This design was run with a modified .lib file in place of the original IHP SG13G2 PDK's. Gate delays, capacitances and power were changed (see the excerpt below), so these are not the results of the original IHP SG13G2. The PDK's .lef, .gds and wire RC files are unchanged.

**config.mk**
```make
export PLATFORM = ihp-sg13g2
export DESIGN_NAME = tlc_sensor_cond
export DESIGN_NICKNAME = d
export VERILOG_FILES = /design/src/rtl/light_package.sv /design/src/rtl/tlc_sensor_cond_debounce.sv /design/src/rtl/tlc_sensor_cond.sv
export SDC_FILE = /design/constraint.sdc
export NUM_CORES = 1
export LEC_CHECK = 0
export CAP_MARGIN = 20
export CORE_MARGIN = 20
export CORE_UTILIZATION = 54
export DETAILED_ROUTE_END_ITERATION = 16
export DONT_BUFFER_PORTS = 1
export LIB_FILES = /design/modified/sg13g2_stdcell_typ_1p20V_25C.lib
export PLACE_DENSITY_LB_ADDON = 0.25
export SLEW_MARGIN = 20
export SYNTH_ARGS = -nofsm -noshare
export SYNTH_HDL_FRONTEND = slang
export SYNTH_HIERARCHICAL = 1
export SYNTH_SLANG_ARGS = --single-unit
```
**constraint.sdc**
```tcl
create_clock -name clk -period 3.4 [get_ports clk]
set_clock_uncertainty 0.1 [all_clocks]
set_input_delay 0.85 -clock clk [delete_from_list [all_inputs] [get_ports clk]]
set_output_delay 0.85 -clock clk [all_outputs]
set_load 0.01 [all_outputs]
```
**src/rtl/light_package.sv**
```systemverilog
// Shared constants and types for the traffic light controller and its sensor conditioner.
package light_package;

   localparam int unsigned DEBOUNCE_DEFAULT = 3;
   localparam int unsigned CNT_W_DEFAULT    = 4;
   localparam int unsigned NUM_STREETS      = 2;

   typedef enum logic [1:0] {
      CntHold,
      CntInc,
      CntDec
   } cnt_op_e;

   // Simultaneous arrival and departure cancel out.
   function automatic cnt_op_e cnt_op(input logic arr_ev, input logic dep_ev);
      cnt_op_e op;
      op = CntHold;
      if (arr_ev && !dep_ev) begin
         op = CntInc;
      end else if (dep_ev && !arr_ev) begin
         op = CntDec;
      end
      return op;
   endfunction

endpackage

```
**src/rtl/tlc_sensor_cond_debounce.sv**
```systemverilog
// Two-flop synchroniser, debouncer and rising-edge event for one raw detector line.
module sensor_debounce
   import light_package::*;
#(
   parameter int unsigned DEBOUNCE = DEBOUNCE_DEFAULT
) (
   input  logic clk,
   input  logic reset,
   input  logic raw,
   output logic ev
);

   localparam int unsigned DW = (DEBOUNCE > 1) ? $clog2(DEBOUNCE) : 1;

   logic          s1_q, s2_q;
   logic          deb_q, deb_d;
   logic          deb_dly_q;
   logic [DW-1:0] dcnt_q, dcnt_d;

   // Any sample matching the current level restarts qualification.
   always_comb begin
      deb_d  = deb_q;
      dcnt_d = '0;
      if (s2_q != deb_q) begin
         if (dcnt_q == DW'(DEBOUNCE - 1)) begin
            deb_d = s2_q;
         end else begin
            dcnt_d = dcnt_q + 1'b1;
         end
      end
   end

   always_ff @(posedge clk) begin
      if (reset) begin
         s1_q      <= 1'b0;
         s2_q      <= 1'b0;
         deb_q     <= 1'b0;
         deb_dly_q <= 1'b0;
         dcnt_q    <= '0;
      end else begin
         s1_q      <= raw;
         s2_q      <= s1_q;
         deb_q     <= deb_d;
         deb_dly_q <= deb_q;
         dcnt_q    <= dcnt_d;
      end
   end

   assign ev = deb_q & ~deb_dly_q;

endmodule

```
**src/rtl/tlc_sensor_cond.sv**
```systemverilog
// Conditions raw loop-detector lines into per-street queued-car counts and Ta/Tb presence.
module tlc_sensor_cond
   import light_package::*;
#(
   parameter int unsigned DEBOUNCE = DEBOUNCE_DEFAULT,
   parameter int unsigned CNT_W    = CNT_W_DEFAULT
) (
   input  logic             clk,
   input  logic             reset,
   input  logic             arr_a,
   input  logic             dep_a,
   input  logic             arr_b,
   input  logic             dep_b,
   output logic             Ta,
   output logic             Tb,
   output logic [CNT_W-1:0] cnt_a,
   output logic [CNT_W-1:0] cnt_b,
   output logic             ovf_a,
   output logic             ovf_b,
   output logic             unf_a,
   output logic             unf_b
);

   localparam logic [CNT_W-1:0] CntMax = '1;

   logic [NUM_STREETS-1:0]            arr_raw, dep_raw;
   logic [NUM_STREETS-1:0]            arr_ev, dep_ev;
   logic [NUM_STREETS-1:0][CNT_W-1:0] cnt_all;
   logic [NUM_STREETS-1:0]            ovf_all, unf_all;

   assign arr_raw = {arr_b, arr_a};
   assign dep_raw = {dep_b, dep_a};

   for (genvar i = 0; i < NUM_STREETS; i++) begin : g_street
      logic [CNT_W-1:0] cnt_q, cnt_d;
      logic             ovf_q, ovf_d;
      logic             unf_q, unf_d;

      sensor_debounce #(.DEBOUNCE(DEBOUNCE)) u_arr (
         .clk   (clk),
         .reset (reset),
         .raw   (arr_raw[i]),
         .ev    (arr_ev[i])
      );

      sensor_debounce #(.DEBOUNCE(DEBOUNCE)) u_dep (
         .clk   (clk),
         .reset (reset),
         .raw   (dep_raw[i]),
         .ev    (dep_ev[i])
      );

      // Saturating count; the flags only record misuse and never block counting.
      always_comb begin
         cnt_d = cnt_q;
         ovf_d = ovf_q;
         unf_d = unf_q;
         unique case (cnt_op(arr_ev[i], dep_ev[i]))
            CntInc: begin
               if (cnt_q == CntMax) ovf_d = 1'b1;
               else                 cnt_d = cnt_q + 1'b1;
            end
            CntDec: begin
               if (cnt_q == '0) unf_d = 1'b1;
               else             cnt_d = cnt_q - 1'b1;
            end
            default: ;
         endcase
      end

      always_ff @(posedge clk) begin
         if (reset) begin
            cnt_q <= '0;
            ovf_q <= 1'b0;
            unf_q <= 1'b0;
         end else begin
            cnt_q <= cnt_d;
            ovf_q <= ovf_d;
            unf_q <= unf_d;
         end
      end

      assign cnt_all[i] = cnt_q;
      assign ovf_all[i] = ovf_q;
      assign unf_all[i] = unf_q;
   end

   assign cnt_a = cnt_all[0];
   assign cnt_b = cnt_all[1];
   assign ovf_a = ovf_all[0];
   assign ovf_b = ovf_all[1];
   assign unf_a = unf_all[0];
   assign unf_b = unf_all[1];
   assign Ta    = (cnt_all[0] != '0);
   assign Tb    = (cnt_all[1] != '0);

endmodule

```
**ihp-sg13g2_excerpts/config.mk**
```make
# Some lines of ihp-sg13g2/config.mk
# A value set with ?= is a default, which the design's own settings replace.
export DONT_USE_CELLS += \
sg13g2_lgcp_1 \
sg13g2_sighold \
sg13g2_slgcp_1 \
sg13g2_dfrbp_2
export IO_PLACER_V ?= Metal2
export IO_PLACER_H ?= Metal3
export MIN_ROUTING_LAYER    ?= Metal2
export MAX_ROUTING_LAYER    ?= Metal5
```
**ihp-sg13g2_excerpts/tech.lef**
```lef
# Some lines of ihp-sg13g2/lef/sg13g2_tech.lef
LAYER Metal1
  TYPE ROUTING ;
  DIRECTION HORIZONTAL ;
  PITCH 0.42 ;
  WIDTH 0.16 ;
END Metal1
LAYER Metal2
  TYPE ROUTING ;
  DIRECTION VERTICAL ;
  PITCH 0.48 ;
  WIDTH 0.20 ;
END Metal2
LAYER Metal3
  TYPE ROUTING ;
  DIRECTION HORIZONTAL ;
  PITCH 0.42 ;
  WIDTH 0.20 ;
END Metal3
LAYER Metal4
  TYPE ROUTING ;
  DIRECTION VERTICAL ;
  PITCH 0.48 ;
  WIDTH 0.20 ;
END Metal4
LAYER Metal5
  TYPE ROUTING ;
  DIRECTION HORIZONTAL ;
  PITCH 0.42 ;
  WIDTH 0.20 ;
END Metal5
# Some lines of ihp-sg13g2/lef/sg13g2_stdcell.lef
SITE CoreSite
  CLASS CORE ;
  SIZE 0.48 BY 3.78 ;
END CoreSite
```
**ihp-sg13g2_excerpts/setRC.tcl**
```tcl
# Some lines of ihp-sg13g2/setRC.tcl
# Resistance in kohm and capacitance in pF, per um of wire. Final timing uses extracted values instead.
set_layer_rc -layer Metal2 -resistance 2.53519E-03 -capacitance 1.69121E-04
set_layer_rc -layer Metal3 -resistance 1.54329E-03 -capacitance 1.82832E-04
set_layer_rc -layer Metal4 -resistance 6.31424E-04 -capacitance 1.66454E-04
set_layer_rc -layer Metal5 -resistance 6.84051E-04 -capacitance 8.57431E-05
set_wire_rc -signal -resistance 2.07259E-03 -capacitance 1.73072E-04
set_wire_rc -clock -resistance 2.48603E-03 -capacitance 1.44812E-04
```
**ihp-sg13g2_excerpts/modified/cells.lib**
```liberty
/* modified .lib: these are not the original PDK's values */
/* An excerpt, not the whole library; the values are the modified ones that the flow read. It holds,
   for a selection of cell families, the type with the most total area after synthesis of the first
   run. It also covers part of the worst setup path after layout of the first run. Some of that
   path's arcs have their delay table, with only the index points near the path's slews and loads.
   The other tables are samples, cut to their first index points. Other cells, attributes and tables
   are omitted. */
/* /design/modified/sg13g2_stdcell_typ_1p20V_25C.lib (modified) */
library (sg13g2_stdcell_typ_1p20V_25C) {
  delay_model : table_lookup;
  capacitive_load_unit (1,pf);
  leakage_power_unit : "1pW";
  time_unit : "1ns";
  voltage_unit : "1V";
  nom_voltage : 1.2;
  power_lut_template (POWER_7x7ds1) {
    variable_1 : input_transition_time;
    variable_2 : total_output_net_capacitance;
  }
  lu_table_template (TIMING_DELAY_7x7ds1) {
    variable_1 : input_net_transition;
    variable_2 : total_output_net_capacitance;
  }
  power_lut_template (passive_POWER_7x1ds1) {
    variable_1 : input_transition_time;
  }
  cell (sg13g2_a21oi_1) {
    area : 9.072;
    cell_leakage_power : 136.228;
    pin (Y) {
      direction : "output";
      function : "!((A1*A2)+B1)";
      timing () {
        related_pin : "A1";
        timing_sense : negative_unate;
        timing_type : combinational;
        cell_rise (TIMING_DELAY_7x7ds1) {
          index_1 ("0.0186, 0.0966");
          index_2 ("0.001, 0.0234, 0.039");
          values ( \
            "0.0750563, 0.285925, 0.429978", \
            "0.116236, 0.337859, 0.48259" \
          );
        }
      }
    }
    pin (A1) {
      direction : "input";
      capacitance : 0.00313448;
    }
    pin (A2) {
      direction : "input";
      capacitance : 0.00317147;
    }
    pin (B1) {
      direction : "input";
      capacitance : 0.00299342;
    }
  }
  cell (sg13g2_and2_1) {
    area : 9.072;
    cell_leakage_power : 85.3182;
    pin (X) {
      direction : "output";
      function : "(A*B)";
      timing () {
        related_pin : "A";
        timing_sense : positive_unate;
        timing_type : combinational;
        cell_rise (TIMING_DELAY_7x7ds1) {
          index_1 ("0.0186, 0.0966, 0.174");
          index_2 ("0.001, 0.0234, 0.039");
          values ( \
            "0.0868497, 0.176957, 0.234208", \
            "0.129018, 0.220401, 0.277552", \
            "0.15669, 0.249155, 0.306603" \
          );
        }
      }
    }
    pin (A) {
      direction : "input";
      capacitance : 0.00233916;
    }
    pin (B) {
      direction : "input";
      capacitance : 0.00233323;
    }
  }
  cell (sg13g2_buf_16) {
    area : 45.36;
    cell_leakage_power : 761.965;
    pin (X) {
      direction : "output";
      function : "A";
      timing () {
        related_pin : "A";
        timing_sense : positive_unate;
        timing_type : combinational;
        cell_rise (TIMING_DELAY_7x7ds1) {
          index_1 ("0.0186, 0.0966, 0.174");
          index_2 ("0.001, 0.3744");
          values ( \
            "0.0688426, 0.159829", \
            "0.11514, 0.207594", \
            "0.145172, 0.240106" \
          );
        }
      }
      internal_power () {
        related_pin : "A";
        rise_power (POWER_7x7ds1) {
          index_1 ("0.0186, 0.0966");
          index_2 ("0.001, 0.3744");
          values ( \
            "0.134775, 0.149983", \
            "0.132656, 0.143211" \
          );
        }
      }
    }
    pin (A) {
      direction : "input";
      capacitance : 0.0161974;
    }
  }
  cell (sg13g2_dfrbpq_1) {
    area : 48.9888;
    cell_leakage_power : 367.572;
    pin (Q) {
      direction : "output";
      function : "IQ";
      timing () {
        related_pin : "CLK";
        timing_sense : non_unate;
        timing_type : rising_edge;
        cell_fall (TIMING_DELAY_7x7ds1) {
          index_1 ("0.0186, 0.0966");
          index_2 ("0.001, 0.0234, 0.039");
          values ( \
            "0.185142, 0.250942, 0.292477", \
            "0.230273, 0.296224, 0.337924" \
          );
        }
      }
    }
    pin (CLK) {
      direction : "input";
      capacitance : 0.0026312;
      internal_power () {
        rise_power (passive_POWER_7x1ds1) {
          index_1 ("0.0186, 0.0966, 0.174");
          values ( \
            "0.0165702, 0.0159907, 0.0160303" \
          );
        }
      }
    }
    pin (D) {
      direction : "input";
      capacitance : 0.00134864;
    }
    pin (RESET_B) {
      direction : "input";
      capacitance : 0.00483233;
    }
    ff (IQ,IQN) {
      clear : "RESET_B'";
      clocked_on : "CLK";
      next_state : "D";
    }
  }
  cell (sg13g2_inv_1) {
    area : 5.4432;
    cell_leakage_power : 69.9336;
    pin (Y) {
      direction : "output";
      function : "!(A)";
      timing () {
        related_pin : "A";
        timing_sense : negative_unate;
        timing_type : combinational;
        cell_rise (TIMING_DELAY_7x7ds1) {
          index_1 ("0.0186, 0.0966, 0.174");
          index_2 ("0.001, 0.0234, 0.039");
          values ( \
            "0.0213873, 0.0882928, 0.133262", \
            "0.0414267, 0.132474, 0.179236", \
            "0.0514377, 0.167471, 0.219686" \
          );
        }
      }
    }
    pin (A) {
      direction : "input";
      capacitance : 0.00252336;
    }
  }
  cell (sg13g2_mux2_1) {
    area : 18.144;
    cell_leakage_power : 199.535;
    pin (X) {
      direction : "output";
      function : "(!S*A0)+(S*A1)";
      timing () {
        related_pin : "A0";
        timing_sense : positive_unate;
        timing_type : combinational;
        cell_rise (TIMING_DELAY_7x7ds1) {
          index_1 ("0.0186, 0.0966");
          index_2 ("0.001, 0.0234");
          values ( \
            "0.123642, 0.234164", \
            "0.179222, 0.290264" \
          );
        }
      }
    }
    pin (A0) {
      direction : "input";
      capacitance : 0.0035313;
    }
    pin (A1) {
      direction : "input";
      capacitance : 0.00366345;
    }
    pin (S) {
      direction : "input";
      capacitance : 0.00641389;
    }
  }
  cell (sg13g2_nand2b_1) {
    area : 9.072;
    cell_leakage_power : 110.611;
    pin (Y) {
      direction : "output";
      function : "!(!A_N*B)";
      timing () {
        related_pin : "A_N";
        timing_sense : positive_unate;
        timing_type : combinational;
        cell_rise (TIMING_DELAY_7x7ds1) {
          index_1 ("0.0186, 0.0966");
          index_2 ("0.001, 0.0234");
          values ( \
            "0.051569, 0.116387", \
            "0.0845867, 0.14997" \
          );
        }
      }
    }
    pin (A_N) {
      direction : "input";
      capacitance : 0.00286999;
    }
    pin (B) {
      direction : "input";
      capacitance : 0.00387247;
    }
  }
  cell (sg13g2_nor2b_1) {
    area : 9.072;
    cell_leakage_power : 143.284;
    pin (Y) {
      direction : "output";
      function : "!(A+!B_N)";
      timing () {
        related_pin : "A";
        timing_sense : negative_unate;
        timing_type : combinational;
        cell_rise (TIMING_DELAY_7x7ds1) {
          index_1 ("0.0186, 0.0966");
          index_2 ("0.001, 0.0234");
          values ( \
            "0.035322, 0.168088", \
            "0.0582541, 0.20336" \
          );
        }
      }
      internal_power () {
        related_pin : "B_N";
        rise_power (POWER_7x7ds1) {
          index_1 ("0.0186, 0.0966");
          index_2 ("0.001, 0.0234");
          values ( \
            "0.00488974, 0.00507718", \
            "0.00477809, 0.00501801" \
          );
        }
      }
    }
    pin (A) {
      direction : "input";
      capacitance : 0.00254343;
    }
    pin (B_N) {
      direction : "input";
      capacitance : 0.00197136;
    }
  }
  cell (sg13g2_o21ai_1) {
    area : 9.072;
    cell_leakage_power : 93.7136;
    pin (Y) {
      direction : "output";
      function : "!((A1+A2)*B1)";
      timing () {
        related_pin : "A1";
        timing_sense : negative_unate;
        timing_type : combinational;
        cell_rise (TIMING_DELAY_7x7ds1) {
          index_1 ("0.0186, 0.0966, 0.174");
          index_2 ("0.001, 0.0234, 0.039");
          values ( \
            "0.0748625, 0.250462, 0.370702", \
            "0.10679, 0.286756, 0.407313", \
            "0.12755, 0.317817, 0.438815" \
          );
        }
      }
    }
    pin (A1) {
      direction : "input";
      capacitance : 0.00333783;
    }
    pin (A2) {
      direction : "input";
      capacitance : 0.00330719;
    }
    pin (B1) {
      direction : "input";
      capacitance : 0.00317753;
    }
  }
  cell (sg13g2_or2_1) {
    area : 9.072;
    cell_leakage_power : 76.9797;
    pin (X) {
      direction : "output";
      function : "(A+B)";
    }
    pin (A) {
      direction : "input";
      capacitance : 0.00283906;
    }
    pin (B) {
      direction : "input";
      capacitance : 0.00264169;
    }
  }
  cell (sg13g2_or4_1) {
    area : 14.5152;
    pin (X) {
      direction : "output";
      function : "(A+B+C+D)";
      timing () {
        related_pin : "A";
        timing_sense : positive_unate;
        timing_type : combinational;
        cell_fall (TIMING_DELAY_7x7ds1) {
          index_1 ("0.0186, 0.0966, 0.174");
          index_2 ("0.0234, 0.039");
          values ( \
            "0.418137, 0.480963", \
            "0.458168, 0.522094", \
            "0.488026, 0.551414" \
          );
        }
      }
    }
    pin (A) {
      direction : "input";
      capacitance : 0.00297603;
    }
    pin (B) {
      direction : "input";
      capacitance : 0.00287172;
    }
    pin (C) {
      direction : "input";
      capacitance : 0.00283405;
    }
    pin (D) {
      direction : "input";
      capacitance : 0.00273963;
    }
  }
  cell (sg13g2_tiehi) {
    area : 7.2576;
    cell_leakage_power : 40.0656;
    pin (L_HI) {
      direction : "output";
      function : "1";
    }
  }
  cell (sg13g2_xnor2_1) {
    area : 14.5152;
    cell_leakage_power : 126.599;
    pin (Y) {
      direction : "output";
      function : "!(A^B)";
      timing () {
        related_pin : "A";
        timing_sense : non_unate;
        timing_type : combinational;
        cell_rise (TIMING_DELAY_7x7ds1) {
          index_1 ("0.0186, 0.0966");
          index_2 ("0.001, 0.0234");
          values ( \
            "0.0674512, 0.231155", \
            "0.101603, 0.271043" \
          );
        }
      }
    }
    pin (A) {
      direction : "input";
      capacitance : 0.00607153;
    }
    pin (B) {
      direction : "input";
      capacitance : 0.00549537;
    }
  }
}
```
# results with the modified .lib
Word level (Yosys, flattened, before mapping) --
Index checks and enable logic that the tools add are counted.
Word-level totals: flip-flop bits (word level) 36, word-level logic and storage cells 102, input port bits 6
Cells by class: bitwise gates (word level) 12, $add $sub $neg 8, eq/ne operators 18, mux-type cells 10, reductions and logical operators 28
Operator list (count):
- two-way mux 4 bit | 4
- case mux 4 bit (2 select lines) | 2
- AND reduction 2 bit | 8
- equality test 2 bit, second input constant | 6
- OR reduction 3 bit | 4
- adder 2 x 1 -> 2 bit, second input constant | 4
- adder 4 x 1 -> 4 bit, second input constant | 2
- equality test 4 bit, second input constant | 2
- zero test 4 bit | 2
- two-way mux 2 bit | 4
- inequality test 2 bit, second input constant | 4
- inverter 1 bit | 8
- nonzero test 4 bit | 2
- subtractor 4 x 1 -> 4 bit, second input constant | 2
- AND reduction 3 bit | 2
- AND 1 bit | 4
- equality test 2 x 1 -> 1 bit, second input constant | 2
- logical AND 1 bit | 4
- zero test 1 bit | 4
- inequality test 1 bit | 4
- nonzero test 2 bit | 2

Depth between registers and ports, before layout --
Gate-level depths: netlist of the first run.
word-level depth 9, gate-level depth with buffers 5, mapped depth without buffers 5

By module --
The synthesis of the first run kept the hierarchy.
By module, submodules not included:
- sensor_debounce | cells an instance 18, area each 422.8 um^2, sequential area each 293.9 um^2, times used 4
- tlc_sensor_cond | cells an instance 91, area each 1391.6 um^2, sequential area each 587.9 um^2, times used 1

Worst setup path before layout of the first run --
Ideal clock, no wire load.
path type flip-flop to output port, from reg g_street[0].cnt_q[1] (netlist: cnt_a[1]), to out Ta, data required time 2450 ps, arrival 755 ps, slack 1695 ps, cell stages (with the launch flop) 3, path through dfrbpq_1 > buf_16 > or4_1
Between the ends: longest elaborated chain between the ends 1
RTL lines:
- from (decl) | line tlc_sensor_cond.sv:35 | logic [CNT_W-1:0] cnt_q, cnt_d;
- from (signal assigned) | line tlc_sensor_cond.sv:77 | cnt_q <= cnt_d;
- nonzero test 4 bit | line tlc_sensor_cond.sv:94 | assign Ta = (cnt_all[0] != '0);
- to (decl) | line tlc_sensor_cond.sv:14 | output logic Ta,
Every way passes these cells.

Final worst setup path of the first run --
from reg g_street[0].cnt_q[3] (netlist: cnt_a[3]), to out Ta
The elaborated chain is that of the path after synthesis.

Use of the excerpt's cells after synthesis of the first run --
Instances and area:
- dfrbpq_1 | count 36, area 1763.6 um^2
- nor2b_1 | count 23, area 208.7 um^2
- buf_16 | count 2, area 90.7 um^2
- mux2_1 | count 5, area 90.7 um^2
- o21ai_1 | count 9, area 81.6 um^2
- nand2b_1 | count 8, area 72.6 um^2
- xnor2_1 | count 5, area 72.6 um^2
- inv_1 | count 12, area 65.3 um^2
- a21oi_1 | count 7, area 63.5 um^2
- tiehi | count 5, area 36.3 um^2
- or2_1 | count 3, area 27.2 um^2
- or4_1 | count 1, area 14.5 um^2
- and2_1 | count 1, area 9.1 um^2
- other types (14) | count 46, area 486.2 um^2
- all cells | count 163, area 3082.6 um^2

Slew, load and delay along the final worst setup path of the first run --
With extracted wires. A load is pins plus wire; the timer also models wire resistance, so a delay can differ from the table's value at that load.
Start of the path: path type flip-flop to output port, launch clock arrival 0.2679 ns
Arcs:
- dfrbpq_1 | arc CLK -> Q, edges rise -> fall, wire delay to the input 0.0000 ns, input slew 0.0481 ns, output load 0.0375 pF, arc delay 0.3055 ns
- or4_1 | arc A -> X, edges fall -> fall, wire delay to the input 0.0002 ns, input slew 0.1441 ns, output load 0.0237 pF, arc delay 0.4776 ns
End of the path: arrival 1.0516 ns, data required time 2.4500 ns, slack 1.3984 ns

# results with the modified .lib
==> results.cfg, run 1 <==
[critical_path]
cp_max_fo = 7
rrSetupSlack_ns = 1.80
r2r-end = cnt_b[2]$_SDFFE_PP0P_
required_ns = 2.45
path_buf_inv = 0
slowest_delay_ns = 0.48
arrival_ns = 1.05
critPathKind = flop to output port
crit_family = simple AND/OR/NAND/NOR gates
regToRegStartpoint = g_street[1].u_dep/deb_q$_SDFFE_PP0P_
path_cells = or4_1
crit_start = cnt_a[3]$_SDFFE_PP0P_
slowest_stage = or4_1
r2r_cells = 5
cp-endpoint = Ta
start_kind = flop
worst-path-stages = 1
worst_setup_path_end_kind = output port

[sta]
drv_slew = 0
max_freq_mhz = 500
drv_fanout = 0
setup_viol = 0
finalCritPeriodShare_pct = 58.9
hold_viol = 0
max_slew_margin_pct = 89.9
fin_tns_setup_ns = 0
rsz0062_at_grt = false
finalCriticalPeriod_ns = 2.00
tightest_slew_ns = 0.252

[synthesis]
avgSynthCellArea_sq_um = 18.9
ys_types = 27
synth_seq_cells = 36
synth_seq_area_share_pct = 57.2
syn_inst = 163
synth_area_sq_um = 3080
synth-warning-count = 7

[global_route]
grt_pass1_wl_um = 6700
grt_usage_pct = 4.46
grt_start_max_net_pins = 37
first_global_vias = 1138
antenna_found_initial = 0
grt-ovfl-total = 0

[clock_network]
clk_path_buf_depth = 2
cts_setup_buffers = 0
cts_buffers = 9
cts_hold_buf = 0
clkLatencyLatePin_ns = 0.27
clkSlewWorstSetupHoldPaths_ns = 0.05
root_buffer = buf_4
cts_sinks = 36
cts_resized = 0
htree_levels = 3
cts_tree = built

[drt]
drc_errors = 0
drt-pass1-iter-count = 4
antenna_left = 0
wire_per_inst_um = 19.2
wl_um = 3950
via_per_inst = 5.48
vias = 1128
drt-initial-drc-count = 54

[die]
fp.dieH_um = 116
dieArea_sq_um = 13400
core_area_sq_um = 5410
tap_cells = 0
die_x_um = 116
fp-row-count = 19
ios = 20
start_util_pct = 57.0

[layout]
syn_to_final_growth_pct = 9.54
antenna_cells = 0
fin_util_pct = 62.4
fillers = 265
most-common-layout-cells = dfrbpq_1, tiehi, nor2b_1, inv_1
fin_area_sq_um = 3380
drive_gt1_share_pct = 8.25
nets = 210

[run]
max_cap_viol_count = 0

[power]
power.total_uw = 1150
ir_drop_mv = 2.98
p_comb_share_pct = 0.9
power.density_nw_per_um2 = 339
power.share.clock_pct = 23.5
netSwitchingPower_uw = 95.2
p_leak_uw = 0.102
p_sw_share_pct = 8.31
power_frac_seq_pct = 75.6
p_int_uw = 1050

[hold_path]
hp-class = flop to flop

[placed_design]
globalplace.congestion = 0.503
port_buffers = 0
dp_hpwl_um = 2860
dpl_cell_area_sq_um = 3220

[status]
outcome = completed
## synth_stat cells
cell type / n / area (sq um)
a21o_1: 2 / 25.4
a21oi_1: 7 / 63.5
a221oi_1: 3 / 43.5
a22oi_1: 1 / 10.8
and2_1: 1 / 9.07
buf_1: 1 / 7.26
buf_16: 2 / 90.7
dfrbpq_1: 36 / 1760
inv_1: 12 / 65.3
mux2_1: 5 / 90.7
nand2_1: 3 / 21.8
nand2b_1: 8 / 72.6
nand3_1: 4 / 36.3
nand3b_1: 2 / 25.4
nand4_1: 1 / 10.9
nor2_1: 7 / 50.8
nor2b_1: 23 / 209
nor2b_2: 8 / 102
nor3_1: 3 / 27.2
nor4_1: 9 / 98.0
o21ai_1: 9 / 81.6
or2_1: 3 / 27.2
or3_1: 1 / 12.7
or4_1: 1 / 14.5
tiehi: 5 / 36.3
xnor2_1: 5 / 72.6
xor2_1: 1 / 14.5
## state kept, by name, indices dropped and copies added (netlist names), 4 cells and up
register               count
cnt_a                      4
cnt_b                      4
g_street.u_arr/dcnt_q      4
g_street.u_dep/dcnt_q      4
## layer usage
metal | GRT usage [%] | wire length (um) | part of all wire [%]
Metal2 | 11.5 | 2130 | 54
Metal3 | 6.88 | 1700 | 43
Metal4 | 0 | 115 | 2.9
Metal5 | 0 | 0 | 0
## cell families (layout without fill, tap and decap cells)
group	after synthesis	in the layout	synth area share [%]
other	5	36	1.18
buffers and inverters	15	27	5.30
AO/OA/AOI/OAI	22	22	7.30
flip-flops	36	36	57.2
multiplexers	5	5	2.94
XOR/XNOR	6	6	2.83
AND/OR/NAND/NOR	74	74	23.2
## worst min-delay path by stage
stage | from | endpoint | slack (ns) | cells after the start
2_1_floorplan | g_street[0].u_arr/s1_q$_SDFF_PP0_ | g_street[0].u_arr/s2_q$_SDFF_PP0_ | 0.18 | 1
3_3_place_gp | g_street[1].u_dep/s1_q$_SDFF_PP0_ | g_street[1].u_dep/s2_q$_SDFF_PP0_ | 0.18 | 1
3_5_place_dp | g_street[0].u_dep/s1_q$_SDFF_PP0_ | g_street[0].u_dep/s2_q$_SDFF_PP0_ | 0.19 | 1
4_1_cts | g_street[0].u_dep/s1_q$_SDFF_PP0_ | g_street[0].u_dep/s2_q$_SDFF_PP0_ | 0.20 | 1
5_1_grt | g_street[0].u_dep/s1_q$_SDFF_PP0_ | g_street[0].u_dep/s2_q$_SDFF_PP0_ | 0.21 | 1
6_report | g_street[1].u_dep/s1_q$_SDFF_PP0_ | g_street[1].u_dep/s2_q$_SDFF_PP0_ | 0.20 | 1
## final cells by class
class                           count  area (sq um)  area share [%]
Clock buffer                        9           131            3.87
Timing Repair Buffer                2          14.5           0.430
Tie cell                           36           261            7.74
Sequential cell                    36          1760            52.2
Multi-Input combinational cell    107          1120            33.2
Clock inverter                      4          21.8           0.645
Inverter                           12          65.3            1.93
## power by group through the flow
stage          clock network [uW]  logic (uW)  registers [uW]
6_report                      270        10.5             866
3_5_place_dp                    0        9.70             878
4_1_cts                       278        9.85             866
2_1_floorplan                   0        10.2             878
5_1_grt                       293        12.0             865
3_3_place_gp                    0        9.44             878
## through the flow
step	instances	setup WS, ns	hold slack (ns)
floorplan	194	1.69	0.180
global placement	193	1.70	0.183
detailed placement	193	1.69	0.186
CTS	206	1.38	0.202
global route	206	1.33	0.210
finish	206	1.40	0.199
Power figures use the tool's default switching activity.
==> run 2: changes to the inputs <==
clock period = 1.8 ns   (was 3.4 ns; I/O delays follow)
# results with the modified .lib
==> run 2 against run 1 <==
Against the previous run: non-clock buffer count stayed put; highest routed layer unchanged; total power is 89% higher; largest power group unchanged; register-to-register slack worse by 1.5 ns.
==> results.cfg, run 2 (synthesis gave the netlist of run 1 again) <==
[critical_path]
arrival_ns = 1.06
slowest_delay_ns = 0.48
worst-path-stages = 1
start_kind = flop
r2r-end = cnt_b[2]$_SDFFE_PP0P_
path_cells = or4_1
regToRegStartpoint = g_street[1].u_arr/deb_q$_SDFFE_PP0P_
r2r_cells = 5
required_ns = 1.25
rrSetupSlack_ns = 0.33
crit_start = cnt_a[3]$_SDFFE_PP0P_
slowest_stage = or4_1
worst_setup_path_end_kind = output port
critPathKind = flop to output port
cp-endpoint = Ta
crit_family = simple AND/OR/NAND/NOR gates
cp_max_fo = 7
path_buf_inv = 0

[die]
dieArea_sq_um = 13400
core_area_sq_um = 5410
fp.dieH_um = 116
tap_cells = 0
fp-row-count = 19
start_util_pct = 57.0
ios = 20
die_x_um = 116

[clock_network]
cts_tree = built
cts_buffers = 9
cts_setup_buffers = 0
clk_path_buf_depth = 2
cts_hold_buf = 0
htree_levels = 3
cts_resized = 0
cts_sinks = 36
root_buffer = buf_4
clkSlewWorstSetupHoldPaths_ns = 0.05
clkLatencyLatePin_ns = 0.27

[drt]
antenna_left = 0
drt-pass1-iter-count = 4
via_per_inst = 5.42
metal4WireLength_um = 80
wl_metal2_um = 1930
vias = 1117
drc_errors = 0
drt-initial-drc-count = 46
metal3WireLength_um = 1760
wire_per_inst_um = 18.3
wl_um = 3770

[sta]
rsz0062_at_grt = false
tightest_slew_ns = 0.207
drv_fanout = 0
finalCritPeriodShare_pct = 89.3
max_freq_mhz = 622
max_slew_margin_pct = 91.7
setup_viol = 0
fin_ws_ns = 0.193
fin_tns_setup_ns = 0
hold_viol = 0
finalCriticalPeriod_ns = 1.61
drv_slew = 0

[global_route]
grt-ovfl-total = 0
first_global_vias = 1168
grt_usage_pct = 4.43
grt_start_max_net_pins = 37
grt_pass1_wl_um = 6670
antenna_found_initial = 0

[power]
power.density_nw_per_um2 = 642
ir_drop_mv = 6.33
p_leak_uw = 0.101

[layout]
multi_input_area_sq_um = 1120
nets = 210
most-common-layout-cells = dfrbpq_1, tiehi, nor2b_1, inv_1
instances_no_fill = 206
drive_gt1_share_pct = 8.25
fin_util_pct = 62.4
syn_to_final_growth_pct = 9.54
fillers = 273
ff_latch_area_sq_um = 1760
antenna_cells = 0

[placed_design]
port_buffers = 0
dp_hpwl_um = 2800
dp_cells = 193
globalplace.congestion = 0.503
post-place-ws_ns = 0.333

[run]
max_cap_viol_count = 0

[hold_path]
hp-class = primary input to flop

[status]
outcome = completed
==> run 2: worst min-delay path by stage <==
| stage | from | slack (ns) | to | cells past startpoint |
|---|---|---|---|---|
| 2_1_floorplan | g_street[0].u_arr/s1_q$_SDFF_PP0_ | 0.18 | g_street[0].u_arr/s2_q$_SDFF_PP0_ | 1 |
| 3_3_place_gp | g_street[1].u_dep/s1_q$_SDFF_PP0_ | 0.18 | g_street[1].u_dep/s2_q$_SDFF_PP0_ | 1 |
| 3_5_place_dp | g_street[0].u_arr/s1_q$_SDFF_PP0_ | 0.19 | g_street[0].u_arr/s2_q$_SDFF_PP0_ | 1 |
| 4_1_cts | reset | 0.13 | g_street[0].u_dep/s2_q$_SDFF_PP0_ | 1 |
| 5_1_grt | reset | 0.11 | g_street[0].u_dep/s2_q$_SDFF_PP0_ | 1 |
| 6_report | reset | 0.14 | g_street[0].u_dep/s2_q$_SDFF_PP0_ | 1 |
==> run 2: final cells by class <==
| class | count | area share (%) |
|---|---|---|
| repair buffers | 2 | 0.430 |
| clock inverters | 4 | 0.645 |
| inverters | 12 | 1.93 |
| tie cells | 36 | 7.74 |
| multi-input cells | 107 | 33.2 |
| flip-flops and latches | 36 | 52.2 |
| clock buffers | 9 | 3.87 |
==> run 2: power breakdown <==
group | total, uW | switching [uW] | internal (uW)
logic | 19.3 | 10.7 | 8.53
clock network | 514 | 170 | 344
registers | 1640 | 2.86 | 1630
total | 2170 | 183 | 1990
==> run 2: metrics by stage <==
step                      total power (uW)  hold slack [ns]  area, sq um
final                                 2170            0.135         3380
after detailed placement              1680            0.188         3220
after floorplan                       1680            0.180         3310
after CTS                             2190            0.129         3380
after global placement                1680            0.184         3220
after global routing                  2220            0.108         3380
==> run 2: metal layers <==
layer	GRT usage, %	share of wire, %	up-vias
Metal5	0	0	-
Metal1	-	-	622
Metal3	7.17	47	13
Metal4	0	2.1	0
Metal2	11.0	51	482
==> run 3: changes to the inputs <==
BUFFER_PORTS_ARGS = -buffer_cell sg13g2_buf_1   (was not set)
CORE_UTILIZATION = 51   (was 54)
DONT_BUFFER_PORTS = not set   (was 1)
# results with the modified .lib
==> run 3 against run 2 <==
Against the previous run: critical path depth is 1 higher; worst hold slack better by 0.071 ns; routed wire length is 11% higher; sequential power about the same.
==> results.cfg, run 3 (synthesis gave the netlist of run 1 again) <==
[layout]
most-common-layout-cells = dfrbpq_1, tiehi, buf_1, nor2b_1, inv_1
fillers = 293
syn_to_final_growth_pct = 15.2
antenna_cells = 0
fin_util_pct = 64.0
nets = 234
drive_gt1_share_pct = 7.39

[die]
fp-row-count = 19
start_util_pct = 55.5
fp.dieH_um = 118
core_area_sq_um = 5550
dieArea_sq_um = 13900
die_x_um = 118
ios = 20
tap_cells = 0

[power]
power.density_nw_per_um2 = 615
ir_drop_mv = 5.77
p_leak_uw = 0.0974

[critical_path]
cp_max_fo = 7
path_buf_inv = 1
worst_setup_path_end_kind = output port
critPathKind = flop to output port
required_ns = 1.25
worst-path-stages = 2
crit_family = simple AND/OR/NAND/NOR gates
slowest_stage = or4_1
r2r-end = cnt_b[1]$_SDFFE_PP0P_
arrival_ns = 1.11
path_cells = or4_1 > buf_1
crit_start = cnt_a[3]$_SDFFE_PP0P_
slowest_delay_ns = 0.40
start_kind = flop
r2r_cells = 5
rrSetupSlack_ns = 0.30
regToRegStartpoint = g_street[1].u_dep/deb_q$_SDFFE_PP0P_
cp-endpoint = Ta

[sta]
drv_fanout = 0
finalCriticalPeriod_ns = 1.66
rsz0062_at_grt = false
tightest_slew_ns = 0.203
fin_tns_setup_ns = 0
max_freq_mhz = 602
max_slew_margin_pct = 91.9
drv_slew = 0
finalCritPeriodShare_pct = 92.3
setup_viol = 0
hold_viol = 0

[hold_path]
hp-class = flop to flop

[global_route]
first_global_vias = 1184
grt_pass1_wl_um = 6790
grt_usage_pct = 4.41
antenna_found_initial = 0
grt_start_max_net_pins = 9
grt-ovfl-total = 0

[clock_network]
htree_levels = 3
clkLatencyLatePin_ns = 0.28
cts_tree = built
cts_buffers = 9
cts_sinks = 36
clkSlewWorstSetupHoldPaths_ns = 0.04
cts_resized = 0
clk_path_buf_depth = 2
cts_hold_buf = 0
cts_setup_buffers = 0
root_buffer = buf_4

[run]
max_cap_viol_count = 0

[drt]
drc_errors = 0
drt-pass1-iter-count = 4
via_per_inst = 5.31
drt-initial-drc-count = 61
vias = 1222
antenna_left = 0
wl_um = 4180
wire_per_inst_um = 18.2

[placed_design]
port_buffers = 19
globalplace.congestion = 0.480
dp_hpwl_um = 3240

[status]
outcome = completed
-- run 3: area by class of cell --
class                      instances  area [sq um]  area share [%]
multi-input combinational        107          1120            31.5
tie                               36           261            7.36
timing repair buffer              26           189            5.31
clock inverter                     4          21.8           0.613
inverter                          12          65.3            1.84
sequential                        36          1760            49.7
clock buffer                       9           131            3.68
-- run 3: worst min-delay path by stage --
stage / startpoint / end / slack, ns / cells past startpoint
after global routing: arr_a / g_street[0].u_arr/s1_q$_SDFF_PP0_ / 0.20 / 2
after global placement: g_street[0].u_arr/s1_q$_SDFF_PP0_ / g_street[0].u_arr/s2_q$_SDFF_PP0_ / 0.19 / 1
final: g_street[0].u_dep/s1_q$_SDFF_PP0_ / g_street[0].u_dep/s2_q$_SDFF_PP0_ / 0.21 / 1
after detailed placement: g_street[0].u_arr/s1_q$_SDFF_PP0_ / g_street[0].u_arr/s2_q$_SDFF_PP0_ / 0.19 / 1
after CTS: g_street[0].u_dep/s1_q$_SDFF_PP0_ / g_street[0].u_dep/s2_q$_SDFF_PP0_ / 0.21 / 1
after floorplan: g_street[0].u_arr/s1_q$_SDFF_PP0_ / g_street[0].u_arr/s2_q$_SDFF_PP0_ / 0.18 / 1
-- run 3: per-stage QoR --
step           instances  worst slack (ns)  cell area (sq um)  total power, uW  hold slack (ns)
3_3_place_gp         217             0.396               3400             1690            0.189
5_1_grt              230            0.0552               3550             2230            0.201
4_1_cts              230             0.122               3550             2200            0.209
3_5_place_dp         217             0.317               3400             1690            0.191
6_report             230             0.138               3550             2180            0.206
2_1_floorplan        194             0.413               3310             1680            0.180
-- run 3: metal layers --
metal   wire length (um)  GRT usage [%]  share of wire (%)  vias up
Metal4                97              0                2.3        0
Metal1                 -              -                  -      670
Metal2              2350           12.0                 56      520
Metal5                 0              0                  0        -
Metal3              1730           6.37                 41       32
-- run 3: power breakdown --
part	internal (uW)	switching [uW]
logic	14.4	18.8
clock network	343	172
registers	1630	3.06
total	1990	194
-- run 3: worst register-to-register path: cells and delay by family, from the launching register on --
family | cells | stage delay, ns
DFF | 1 | 0.25
and+or+nand+nor | 3 | 0.50
AOI/OAI and AO/OA | 2 | 0.45
